===== src/rtl/if_pkg.sv =====
// Shared types and constants for the instruction fetch queue.
package if_pkg;

  localparam int unsigned IF_XLEN = 32;

  localparam logic [IF_XLEN-1:0] IF_NOP     = 32'h0000_0013;
  localparam logic [IF_XLEN-1:0] IF_PC_STEP = 32'd4;

  // One queued fetch: program counter and the instruction word at it.
  typedef struct packed {
    logic [IF_XLEN-1:0] pc;
    logic [IF_XLEN-1:0] instr;
  } if_entry_t;

endpackage


===== src/rtl/if_queue_if.sv =====
// Fetch-side and decode-side handshake bundle of the instruction fetch queue.
interface if_queue_if #(
  parameter int unsigned DEPTH = 4
) ();

  localparam int unsigned CW = $clog2(DEPTH) + 1;

  logic          start_i;
  logic          flush_i;
  logic          valid_i;
  logic [31:0]   pc_i;
  logic [31:0]   instr_i;
  logic          ready_o;
  logic          valid_o;
  logic          ready_i;
  logic [31:0]   pc_o;
  logic [31:0]   instr_o;
  logic [31:0]   pc_plus4_o;
  logic [CW-1:0] count_o;

  // Core side: fetch path, decode stage and control.
  modport master (
    output start_i, flush_i, valid_i, pc_i, instr_i, ready_i,
    input  ready_o, valid_o, pc_o, instr_o, pc_plus4_o, count_o
  );

  // Queue side.
  modport slave (
    input  start_i, flush_i, valid_i, pc_i, instr_i, ready_i,
    output ready_o, valid_o, pc_o, instr_o, pc_plus4_o, count_o
  );

endinterface


===== src/rtl/if_queue_mem.sv =====
// Entry storage for the fetch queue: synchronous write, combinational read,
// asynchronously cleared.
module if_queue_mem
  import if_pkg::*;
#(
  parameter int unsigned DEPTH = 4,
  localparam int unsigned AW = $clog2(DEPTH)
) (
  input  logic          clk_i,
  input  logic          rst_i,
  input  logic          we,
  input  logic [AW-1:0] waddr,
  input  if_entry_t     wdata,
  input  logic [AW-1:0] raddr,
  output if_entry_t     rdata
);

  if_entry_t mem_q [DEPTH];

  // Write port; reset zeroes every entry.
  always_ff @(posedge clk_i or posedge rst_i) begin
    if (rst_i) begin
      for (int i = 0; i < int'(DEPTH); i++) begin
        mem_q[i] <= '0;
      end
    end else if (we) begin
      mem_q[waddr] <= wdata;
    end
  end

  assign rdata = mem_q[raddr];

endmodule


===== src/rtl/if_queue.sv =====
// Instruction fetch queue between the PC register and decode.
// Optional feature macro: IF_QUEUE_BYPASS_EN (empty-queue fetch-to-decode
// combinational bypass).
module if_queue
  import if_pkg::*;
#(
  parameter int unsigned DEPTH = 4,
  parameter logic [31:0] NOP   = IF_NOP
) (
  input  logic       clk_i,
  input  logic       rst_i,
  if_queue_if.slave  bus
);

  localparam int unsigned AW = $clog2(DEPTH);
  localparam int unsigned CW = AW + 1;

  logic [CW-1:0] count_q;
  logic [AW-1:0] wr_ptr_q;
  logic [AW-1:0] rd_ptr_q;

  logic      empty;
  logic      full;
  logic      ready;
  logic      stored_valid;
  logic      bypass;
  logic      push;
  logic      pop;
  if_entry_t wr_entry;
  if_entry_t rd_entry;
  if_entry_t head;

  // Handshake terms; ready never looks at decode's ready_i.
  always_comb begin
    empty        = (count_q == '0);
    full         = (count_q == CW'(DEPTH));
    ready        = bus.start_i & ~bus.flush_i & ~full;
    stored_valid = ~empty & ~bus.flush_i;
`ifdef IF_QUEUE_BYPASS_EN
    bypass       = empty & bus.valid_i & ready & bus.ready_i;
`else
    bypass       = 1'b0;
`endif
    push         = bus.valid_i & ready & ~bypass;
    pop          = stored_valid & bus.ready_i;
  end

  // Pointers and occupancy; flush wins over any push or pop.
  always_ff @(posedge clk_i or posedge rst_i) begin
    if (rst_i) begin
      count_q  <= '0;
      wr_ptr_q <= '0;
      rd_ptr_q <= '0;
    end else if (bus.flush_i) begin
      count_q  <= '0;
      wr_ptr_q <= '0;
      rd_ptr_q <= '0;
    end else begin
      if (push) begin
        wr_ptr_q <= wr_ptr_q + AW'(1);
      end
      if (pop) begin
        rd_ptr_q <= rd_ptr_q + AW'(1);
      end
      if (push && !pop) begin
        count_q <= count_q + CW'(1);
      end else if (pop && !push) begin
        count_q <= count_q - CW'(1);
      end
    end
  end

  // Pack the offered fetch into an entry.
  always_comb begin
    wr_entry       = '0;
    wr_entry.pc    = bus.pc_i;
    wr_entry.instr = bus.instr_i;
  end

  if_queue_mem #(
    .DEPTH (DEPTH)
  ) u_mem (
    .clk_i (clk_i),
    .rst_i (rst_i),
    .we    (push),
    .waddr (wr_ptr_q),
    .wdata (wr_entry),
    .raddr (rd_ptr_q),
    .rdata (rd_entry)
  );

  // Head selection: bypassed fetch when taken, else stored head.
  always_comb begin
    head = rd_entry;
    if (bypass) begin
      head = wr_entry;
    end
  end

  assign bus.ready_o    = ready;
  assign bus.valid_o    = stored_valid | bypass;
  assign bus.pc_o       = head.pc;
  assign bus.instr_o    = (stored_valid | bypass) ? head.instr : NOP;
  assign bus.pc_plus4_o = head.pc + IF_PC_STEP;
  assign bus.count_o    = count_q;

endmodule


===== src/flat_wrapper.sv =====
// flat-port wrapper written by rule: the top's interface ports become plain ports
module if_queue_flat import if_pkg::*;
#(
  parameter int unsigned DEPTH = 4,
  parameter logic [31:0] NOP   = IF_NOP
)
  (clk_i, rst_i, bus_start_i, bus_flush_i, bus_valid_i, bus_pc_i, bus_instr_i, bus_ready_i, bus_ready_o, bus_valid_o, bus_pc_o, bus_instr_o, bus_pc_plus4_o, bus_count_o);
  if_queue_if #(.DEPTH(DEPTH)) bus_i ();
  input  logic clk_i;
  input  logic rst_i;
  input wire logic [$bits(bus_i.start_i)-1:0] bus_start_i;
  input wire logic [$bits(bus_i.flush_i)-1:0] bus_flush_i;
  input wire logic [$bits(bus_i.valid_i)-1:0] bus_valid_i;
  input wire logic [$bits(bus_i.pc_i)-1:0] bus_pc_i;
  input wire logic [$bits(bus_i.instr_i)-1:0] bus_instr_i;
  input wire logic [$bits(bus_i.ready_i)-1:0] bus_ready_i;
  output wire logic [$bits(bus_i.ready_o)-1:0] bus_ready_o;
  output wire logic [$bits(bus_i.valid_o)-1:0] bus_valid_o;
  output wire logic [$bits(bus_i.pc_o)-1:0] bus_pc_o;
  output wire logic [$bits(bus_i.instr_o)-1:0] bus_instr_o;
  output wire logic [$bits(bus_i.pc_plus4_o)-1:0] bus_pc_plus4_o;
  output wire logic [$bits(bus_i.count_o)-1:0] bus_count_o;
  assign bus_i.start_i = bus_start_i;
  assign bus_i.flush_i = bus_flush_i;
  assign bus_i.valid_i = bus_valid_i;
  assign bus_i.pc_i = bus_pc_i;
  assign bus_i.instr_i = bus_instr_i;
  assign bus_i.ready_i = bus_ready_i;
  assign bus_ready_o = bus_i.ready_o;
  assign bus_valid_o = bus_i.valid_o;
  assign bus_pc_o = bus_i.pc_o;
  assign bus_instr_o = bus_i.instr_o;
  assign bus_pc_plus4_o = bus_i.pc_plus4_o;
  assign bus_count_o = bus_i.count_o;
  if_queue #(.DEPTH(DEPTH), .NOP(NOP)) u_core (.clk_i(clk_i), .rst_i(rst_i), .bus(bus_i));
endmodule

===== config.mk =====
export PLATFORM = ihp-sg13g2
export DESIGN_NAME = if_queue_flat
export DESIGN_NICKNAME = d
export VERILOG_FILES = /design/src/rtl/if_pkg.sv /design/src/rtl/if_queue_if.sv /design/src/rtl/if_queue_mem.sv /design/src/rtl/if_queue.sv /design/src/flat_wrapper.sv
export SDC_FILE = /design/constraint.sdc
export NUM_CORES = 1
export LEC_CHECK = 0
export BUFFER_PORTS_ARGS = -buffer_cell sg13g2_buf_2
export CORE_ASPECT_RATIO = 1.5
export CORE_MARGIN = 20
export CORE_UTILIZATION = 35
export CTS_BUF_LIST = sg13g2_buf_4
export CTS_CLUSTER_DIAMETER = 40
export DETAILED_ROUTE_END_ITERATION = 8
export GPL_TIMING_DRIVEN = 0
export SYNTH_ARGS = -nofsm -noshare
export SYNTH_HDL_FRONTEND = slang
export SYNTH_SLANG_ARGS = --single-unit

===== constraint.sdc =====
create_clock -name clk_i -period 6.7 [get_ports clk_i]
set_input_delay 0.67 -clock clk_i [delete_from_list [all_inputs] [get_ports clk_i]]
set_output_delay 0.67 -clock clk_i [all_outputs]
set_load 0.03 [all_outputs]

==> run metrics, run 1 <==
footprint of the multi-input gates 8630 µm²; f_max 209 MHz; finished layout cell area 25700 µm²; number of gates resized after CTS 0; area post-placement 24500 µm²; sequential power share 0.647; clk_skew 0.0187 ns; Synth Area per Inst 28.0 µm²; worst slew pin tran 0.492 ns; Pre-antenna DRT Iters 4; Die W 246 µm; RD Place Congestion 0.565; Row Count slightly above 80; CTS tree built; CP arrival 4.11 ns; Seq cells post-synth 263; global route total overflow 0; crit path kind flop to output pin; Syn Inst Count 796; # setup viols final 0; Final Hold Viols 0; post-DP HPWL 35.4 mm; DRC 0; Final ANT Viol Nets 0; Clock Tree Buf Depth 3; ANT cells 0; Distinct cells, synth 27; post-DR vias/cell 6.59; Setup Slack @ Placement between 2 and 2.5 ns; required time worst endpoint 6.03 ns; Starting Density 0.354; Tmin final 4.78 ns; first-pass GRT wire length 68.0 mm; sequential share of the synthesized area 0.578; core area ~63000 µm²; worst hold path class flop to flop; most common cell after layout, fill and taps aside dfrbpq_1; clock sink count approximately 260; hold_buf cts 0; CTS root buf buf_4; # IOs ~170; warnings from Yosys 1; WP depth 14; Clock Pin Slew Worst Setup and Hold Paths 0.05 ns; largest net degree at the start of global routing 9; CP max-delay cell buf_1; max-slew violation count 0; slew margin rel. 0.804; Worst path most repeated cell buf_1; worst-path cell chain buf_16 -> buf_16 -> buf_1 -> buf_16 -> buf_1 -> buf_16 -> buf_1 -> buf_2 -> buf_1 -> buf_2 -> buf_1 -> mux4_1 -> nand2b_1 -> buf_2; worst reg2reg path depth 14; CTS buffer count 56; initial DRC count 302; Post-Syn Nets 866; Pwr per Cell Area 146 nW/µm²; setup bufs post-CTS 0; worst setup margin 1.92 ns; full die area between 80000 and 90000 µm²; Logic pwr share 0.140; layout cell share with drive strength beyond 1 0.264; Area Growth Syn to Fin 15.2%; via count 7582; leakage 2500 nW; Layout fillers 3676; RSZ-0062 raised after global routing no; Chip Height 349 µm; fin crit share 0.713; Worst setup EP type output pin; FF/Latch Area between 10000 and 15000 µm²; Clock Power Share 0.213; Net Sw Power 762 µW; CP Launch Type flop; max-fanout violation count 0; worst vdd rail ir drop 2.44 mV; DRT Wirelength 46.2 mm; Internal around 3.0 mW; DR WL/cell 40.2 µm; worst path buffer plus inverter count 12; initial antenna violation count 0; Sw Share 0.203; nets@finish 1188; Largest stage delay, worst path 0.40 ns; Total GRT Usage 0.0705; CTS H-tree depth 3; worst skew pair latency 0.40 ns; crit-path max FO 8; vias in the first global route 8576; Max-Cap Viols 0; commonest non-fill, non-tap cells in the layout dfrbpq_1, mux2_1, buf_2, buf_1, mux4_1; Hold Path Cell Cnt 1; Post-Syn Area 22300 µm²; Buffers on Ports 169; status finished, final reports clean; CP top delay family buffers and inverters; final core utilization 0.408; Tap Cells 0
==> power by group through the flow <==
stage	clock (mW)	combinational, mW	sequential [mW]
detailed placement	0	0.525	2.45
CTS	0.803	0.530	2.42
global placement	0	0.507	2.49
floorplan	0	0.368	2.46
finish	0.799	0.524	2.42
global route	0.869	0.560	2.43
==> logic make-up (layout without fill, tap and decap cells) <==
family | after synthesis | after routing | share of synthesized area
flip-flops | 263 | 263 | 0.578
AO/OA/AOI/OAI | 8 | 8 | 0.00334
AND/OR/NAND/NOR | 103 | 103 | 0.0435
XOR/XNOR | 32 | 32 | 0.0208
multiplexers | 322 | 322 | 0.319
buffers and inverters | 68 | 423 | 0.0348
==> path summary, 6_finish.rpt <==
path                       slack, ns                       to                    start
setup / recovery                1.92           bus_instr_o[4]       u_core.rd_ptr_q[0]
hold / removal                  0.32  u_core.u_mem.mem_q[120]  u_core.u_mem.mem_q[120]
setup reg to reg                3.16       u_core.rd_ptr_q[1]       u_core.rd_ptr_q[0]
hold reg to reg                 0.32  u_core.u_mem.mem_q[120]  u_core.u_mem.mem_q[120]
max in group asynchronous       5.02  u_core.u_mem.mem_q[137]                    rst_i
min in group asynchronous       0.86  u_core.u_mem.mem_q[219]                    rst_i
==> cells in the mapped netlist (all sizes together) <==
cell / number / area (µm²)
o21ai: 3 / 27.2
mux2: 258 / 4680
nand3: 14 / 127
xor2: 8 / 116
mux4: 64 / 2440
and2: 37 / 336
buf: 61 / 738
nand2b: 4 / 36.3
nand4: 11 / 120
a21oi: 4 / 36.3
or2: 1 / 9.07
and3: 4 / 50.8
a22oi: 1 / 10.8
nor3: 8 / 72.6
dfrbpq: 263 / 12900
nand2: 11 / 79.8
and4: 5 / 74.4
nand3b: 1 / 12.7
nor2: 7 / 50.8
xnor2: 24 / 348
inv: 7 / 38.1
==> registers in the layout (all words and copies together) (netlist names) <==
register,cells
u_core.rd_ptr_q,2
u_core.u_mem.mem_q,256
u_core.bus.count_o,3
u_core.wr_ptr_q,2
==> per-stage QoR <==
step / hold WS, ns / std cells / power (mW) / TNS [ns]
global placement: 0.308 / 965 / 3.00 / -66.50
detailed placement: 0.309 / 1060 / 2.98 / 0
floorplan: 0.299 / 796 / 2.83 / 0
global route: 0.329 / 1151 / 3.86 / 0
CTS: 0.323 / 1151 / 3.76 / 0
finish: 0.320 / 1151 / 3.74 / 0
==> layer usage <==
layer / wire length (µm) / vias up / global-route usage
Metal1: - / 3896 / -
Metal2: 25400 / 3648 / 0.180
Metal3: 20400 / 38 / 0.109
Metal4: 356 / 0 / 0
Metal5: 0 / - / 0
==> area by class of cell <==
cell class | count | area share
flip-flops and latches | 263 | 0.502
clock inverters | 34 | 0.0134
plain buffers | 61 | 0.0288
clock buffers | 57 | 0.0322
multi-input cells | 465 | 0.336
inverters | 7 | 0.00148
repair buffers | 264 | 0.0865
==> worst reg2reg max path, delay by kind of cell (launching register included) <==
kind	cells	stage delay (ns)
buffers and inverters	11	2.83
AND/OR/NAND/NOR	2	0.24
flip-flops	1	0.22
XOR/XNOR	1	0.13
Power figures use the tool's default switching activity.
==> run 2: changes to the inputs <==
==> constraint.sdc (replaced) <==
create_clock -name clk_i -period 4.19 [get_ports clk_i]
set_input_delay 0.419 -clock clk_i [delete_from_list [all_inputs] [get_ports clk_i]]
set_output_delay 0.419 -clock clk_i [all_outputs]
set_load 0.03 [all_outputs]
==> run 2 against run 1 <==
  * Global-route usage about the same
  * Sequential cell count unchanged
  * Routed wire length about the same
  * Worst setup slack worse by 1.6 ns
  * Power up 59%
  * Clock-buffer cell count unchanged
  * Core utilization about the same
  * Die area unchanged
  * Critical path depth unchanged
  * Clock skew down 0.0039 ns
  * Register-to-register slack worse by 1.9 ns
  * Largest cell class unchanged
==> run metrics, run 2 (same netlist as run 1, synthesis figures left out) <==
Worst setup EP type output pin; max-slew violation count 0; worst-path cell chain buf_16 -> buf_16 -> buf_2 -> buf_16 -> buf_2 -> buf_16 -> buf_1 -> buf_2 -> buf_2 -> buf_2 -> buf_1 -> mux4_1 -> nand2b_1 -> buf_2; hold_buf cts 0; RSZ-0062 raised after global routing no; vias in the first global route 8590; worst slew pin tran around 0.44 ns; core area ~63000 µm²; via count 7584; Row Count a little over 80; largest net degree at the start of global routing 9; commonest non-fill, non-tap cells in the layout dfrbpq_1, mux2_1, buf_2, buf_1, mux4_1; CP max-delay cell buf_1; Tap Cells 0; CP top delay family buffers and inverters; # IOs 171; # setup viols final 0; DRC 0; setup_tns 0 ns; CP arrival 3.46 ns; Final ANT Viol Nets 0; CTS buffer count 55; CTS root buf buf_4; worst skew pair latency about 0.40 ns; nets@finish 1188; Pre-antenna DRT Iters 4; post-DP HPWL around 35 mm; full die area 85900 µm²; final core utilization 0.408; worst vdd rail ir drop 2.32 mV; CTS tree built; Total GRT Usage 0.0710; clock sink count 263; worst hold path class input pin to flop; Buffers on Ports 169; crit path from u_core.rd_ptr_q[0]; worst r2r src u_core.rd_ptr_q[0]; FF-to-FF End u_core.rd_ptr_q[1]; worst reg2reg path depth 14; Largest stage delay, worst path 0.36 ns; Die W 246 µm; CP Launch Type flop; f_max 258 MHz; max reg flops 256; initial antenna violation count 0; Final Hold Viols 0; clk_skew 0.0148 ns; crit-path max FO 8; Cells after DPL around 1.1k; DR WL/cell between 40 and 50 µm; first-pass GRT wire length ~70 mm; initial DRC count about 230; CTS H-tree depth 3; Starting Density 0.354; Clock Tree Buf Depth 3; DRT Wirelength 46.2 mm; Worst path most repeated cell buf_2; Tmin final 3.88 ns; Area Growth Syn to Fin 15.1%; required time worst endpoint 3.77 ns; total power 5.95 mW; Largest Register u_core.u_mem.mem_q; layout cell share with drive strength beyond 1 0.266; reg2reg setup slack 1.23 ns; Chip Height 349 µm; Pwr per Cell Area 232 nW/µm²; WHS 0.219 ns; post-DR vias/cell between 6 and 7; fin crit share 0.926; Worst Hold Path EP u_core.u_mem.mem_q[15]; leakage 2490 nW; most common cell after layout, fill and taps aside dfrbpq_1; Hold Crit Start bus_instr_i[15]; RD Place Congestion about 0.56; status finished, final reports clean; slew margin rel. 0.826; Clock Pin Slew Worst Setup and Hold Paths 0.05 ns; Hold Path Cell Cnt 2; crit path kind flop to output pin; final std cells w/o fill 1150; Max-Cap Viols 0; global route total overflow 0; worst path buffer plus inverter count 12; ANT cells 0; max-fanout violation count 0
## run 2: cell types whose count changed in the layout (fill, tap and decap cells not counted)
cell and delta:
buf_2 +4, inv_4 -3, inv_2 +2, buf_1 -3, inv_8 -1
## run 2: timing repair
| action | in CTS | in global routing |
|---|---|---|
| gates resized for setup | 3 | 1 |
| setup buffers | 0 | 0 |
| cloned | 0 | 0 |
| endpoints found under the setup margin | 15 | 6 |
## run 2: metrics by stage
| step | cell area, µm² | setup slack [ns] |
|---|---|---|
| 2_1_floorplan | 22300 | 1.32 |
| 3_3_place_gp | 23800 | 0.250 |
| 3_5_place_dp | 24500 | 0.0730 |
| 4_1_cts | 25700 | 0.0508 |
| 5_1_grt | 25700 | 0.0881 |
| 6_report | 25700 | 0.309 |
## run 2: worst max path at each step
stage	to	depth (start not counted)
final	bus_instr_o[4]	14
after global routing	bus_instr_o[4]	14
after CTS	bus_instr_o[4]	14
after detailed placement	bus_instr_o[27]	14
after global placement	u_core.u_mem.mem_q[140]	2
after floorplan	u_core.bus.count_o[0]	1
## run 2: final cells by class
class | instances | area, µm²
plain buffers | 61 | 738
repair buffers | 265 | 2240
clock buffers | 57 | 827
multi-input cells | 465 | 8630
flip-flops and latches | 263 | 12900
fillers | 3688 | 37200
inverters | 7 | 39.9
clock inverters | 32 | 305
## run 2: power by group
part           internal (mW)  total, mW  switching (mW)
registers               3.77       3.87          0.0994
logic                  0.421      0.835           0.414
clock network          0.563       1.25           0.681
## run 2: layer usage
layer	GRT usage	up-vias	wire (µm)
Metal3	0.112	52	20700
Metal2	0.180	3633	25400
Metal4	0	0	154
Metal5	0	-	0
Metal1	-	3899	-
==> run 3: changes to the inputs <==
--- a/config.mk
+++ b/config.mk
@@ -6,7 +6,7 @@
 export NUM_CORES = 1
 export LEC_CHECK = 0
 export BUFFER_PORTS_ARGS = -buffer_cell sg13g2_buf_2
-export CORE_ASPECT_RATIO = 1.5
+export CORE_ASPECT_RATIO = 1.1
 export CORE_MARGIN = 20
 export CORE_UTILIZATION = 35
 export CTS_BUF_LIST = sg13g2_buf_4
==> run 3 against run 2 <==
  * Core utilization rose by 0.39 points
  * Cell area rose by 0.47%
  * Via count rose by 0.50%
  * Sequential power barely moved
  * Maximum frequency rose by 2.2%
  * Worst hold slack improved by 0.0075 ns
  * Power rose by 1.7%
  * Clock skew rose by 0.011 ns
  * Worst setup slack improved by 0.083 ns
  * Clock-buffer cell count rose by 8
  * Cell count rose by 0.96%
  * Critical endpoint unchanged
  * Largest cell class unchanged
  * Largest power group unchanged
==> run metrics, run 3 (same netlist as run 1, synthesis figures left out) <==
Pwr per Cell Area between 200 and 250 nW/µm²; RSZ-0062 raised after global routing no; setup_tns 0 ns; worst vdd rail ir drop 2.91 mV; Tap Cells 0; initial DRC count 257; status finished, final reports clean; Max-Cap Viols 0; final core utilization 0.412; CTS root buf buf_4; Pre-antenna DRT Iters 4; worst slew pin tran 0.570 ns; post-DR vias/cell 6.57; global route total overflow 0; fin crit share 0.906; most common cell after layout, fill and taps aside dfrbpq_1; crit-path max FO 8; vias in the first global route 8623; initial antenna violation count 0; Chip Height 305 µm; slew margin rel. 0.772; max-slew violation count 0; Clock Pin Slew Worst Setup and Hold Paths ~0.050 ns; CTS buffer count 62; commonest non-fill, non-tap cells in the layout dfrbpq_1, mux2_1, buf_2, buf_1, buf_4; CTS tree built; worst setup margin 0.393 ns; Total GRT Usage 0.0702; Area Growth Syn to Fin 15.7%; Setup Slack @ Placement 0.137 ns; leakage 2470 nW; clk_skew 0.0259 ns; worst skew pair latency 0.40 ns; post-DP HPWL 35.7 mm; RD Place Congestion slightly above 0.5; Layout fillers about 3.7k; worst-path cell chain buf_16 -> buf_16 -> buf_2 -> buf_16 -> buf_2 -> buf_16 -> buf_1 -> buf_2 -> buf_2 -> buf_2 -> buf_1 -> mux4_1 -> nand2b_1 -> buf_2; Buffers on Ports 169; nets@finish 1192; max reg flops 256; Starting Density 0.356; setup bufs post-CTS 0; # setup viols final 0; Largest Register u_core.u_mem.mem_q; via count 7622; Tmin final 3.80 ns; DRC 0; DRT Metal2 WL 25.4 mm; first-pass GRT wire length roughly 70 mm; ANT cells 0; required time worst endpoint 3.77 ns; largest net degree at the start of global routing 9; worst hold path class input pin to flop; Largest stage delay, worst path approximately 0.38 ns; clock sink count 263; WHS approximately 0.23 ns; Worst setup EP type output pin; total power around 6.1 mW; CP max-delay cell mux4_1; DR WL/cell 40.2 µm; # IOs 171; max-fanout violation count 0; area post-placement 24500 µm²; f_max between 200 and 300 MHz; core area 62600 µm²; finished layout cell area ~26000 µm²; Die W 281 µm; Row Count 69; Final Hold Viols 0; CP arrival 3.38 ns; crit path kind flop to output pin; Worst path most repeated cell buf_2; Metal3 WL post-DR 21.3 mm; final std cells w/o fill 1161; full die area 85500 µm²; WL Metal4 61 µm; layout cell share with drive strength beyond 1 0.271; Clock Tree Buf Depth 3; CP Launch Type flop; Cells after DPL 1058; DRT Wirelength 46.7 mm; hold_buf cts 0; CTS H-tree depth 3; Final ANT Viol Nets 0
## run 3: cell count changes in the layout (fill, tap and decap cells not counted)
cell   before  now
inv_1      12   17
buf_4      59   67
buf_1     108  105
inv_4      14   18
inv_8       3    1
inv_2      10    9
## run 3: final timing paths
kind,depth (start not counted),endpoint,slack (ns),start
min in group asynchronous,4,u_core.u_mem.mem_q[53],0.63,rst_i
hold / removal,2,u_core.u_mem.mem_q[147],0.23,bus_instr_i[19]
hold reg to reg,1,u_core.u_mem.mem_q[229],0.32,u_core.u_mem.mem_q[229]
setup / recovery,14,bus_instr_o[4],0.39,u_core.rd_ptr_q[0]
max in group asynchronous,7,u_core.u_mem.mem_q[6],2.78,rst_i
setup reg to reg,14,u_core.rd_ptr_q[1],1.34,u_core.rd_ptr_q[0]
## run 3: report_power, final
group	total [mW]	switching, mW	internal [mW]
Sequential	3.88	0.0995	3.78
Clock	1.34	0.703	0.633
Combinational	0.843	0.423	0.420
Total	6.06	1.23	4.83
## run 3: cell type report
class / instances / area (µm²) / share of cell area
buffer: 61 / 738 / 0.0286
clock buffer: 65 / 943 / 0.0366
clock inverter: 38 / 332 / 0.0129
inverter: 7 / 39.9 / 0.00155
multi-input combinational: 465 / 8630 / 0.335
sequential: 263 / 12900 / 0.500
timing repair buffer: 262 / 2220 / 0.0859
## run 3: per-layer routing
layer,share of wire,track usage
Metal2,0.54,0.169
Metal3,0.46,0.116
Metal4,0.0013,0.0000494
Metal5,0,0
## run 3: critical path, delay by kind of cell (launching register included)
kind	cells	cell delay (ns)
buffers and inverters	12	2.29
muxes	1	0.38
and+or+nand+nor	1	0.11
DFF	1	0.22
## run 3: what timing repair did
item / CTS / global route
endpoints found under the hold margin: 0 / 0
gates resized for setup: 3 / 1
pin swaps: 0 / 0
setup endpoints to repair: 15 / 1
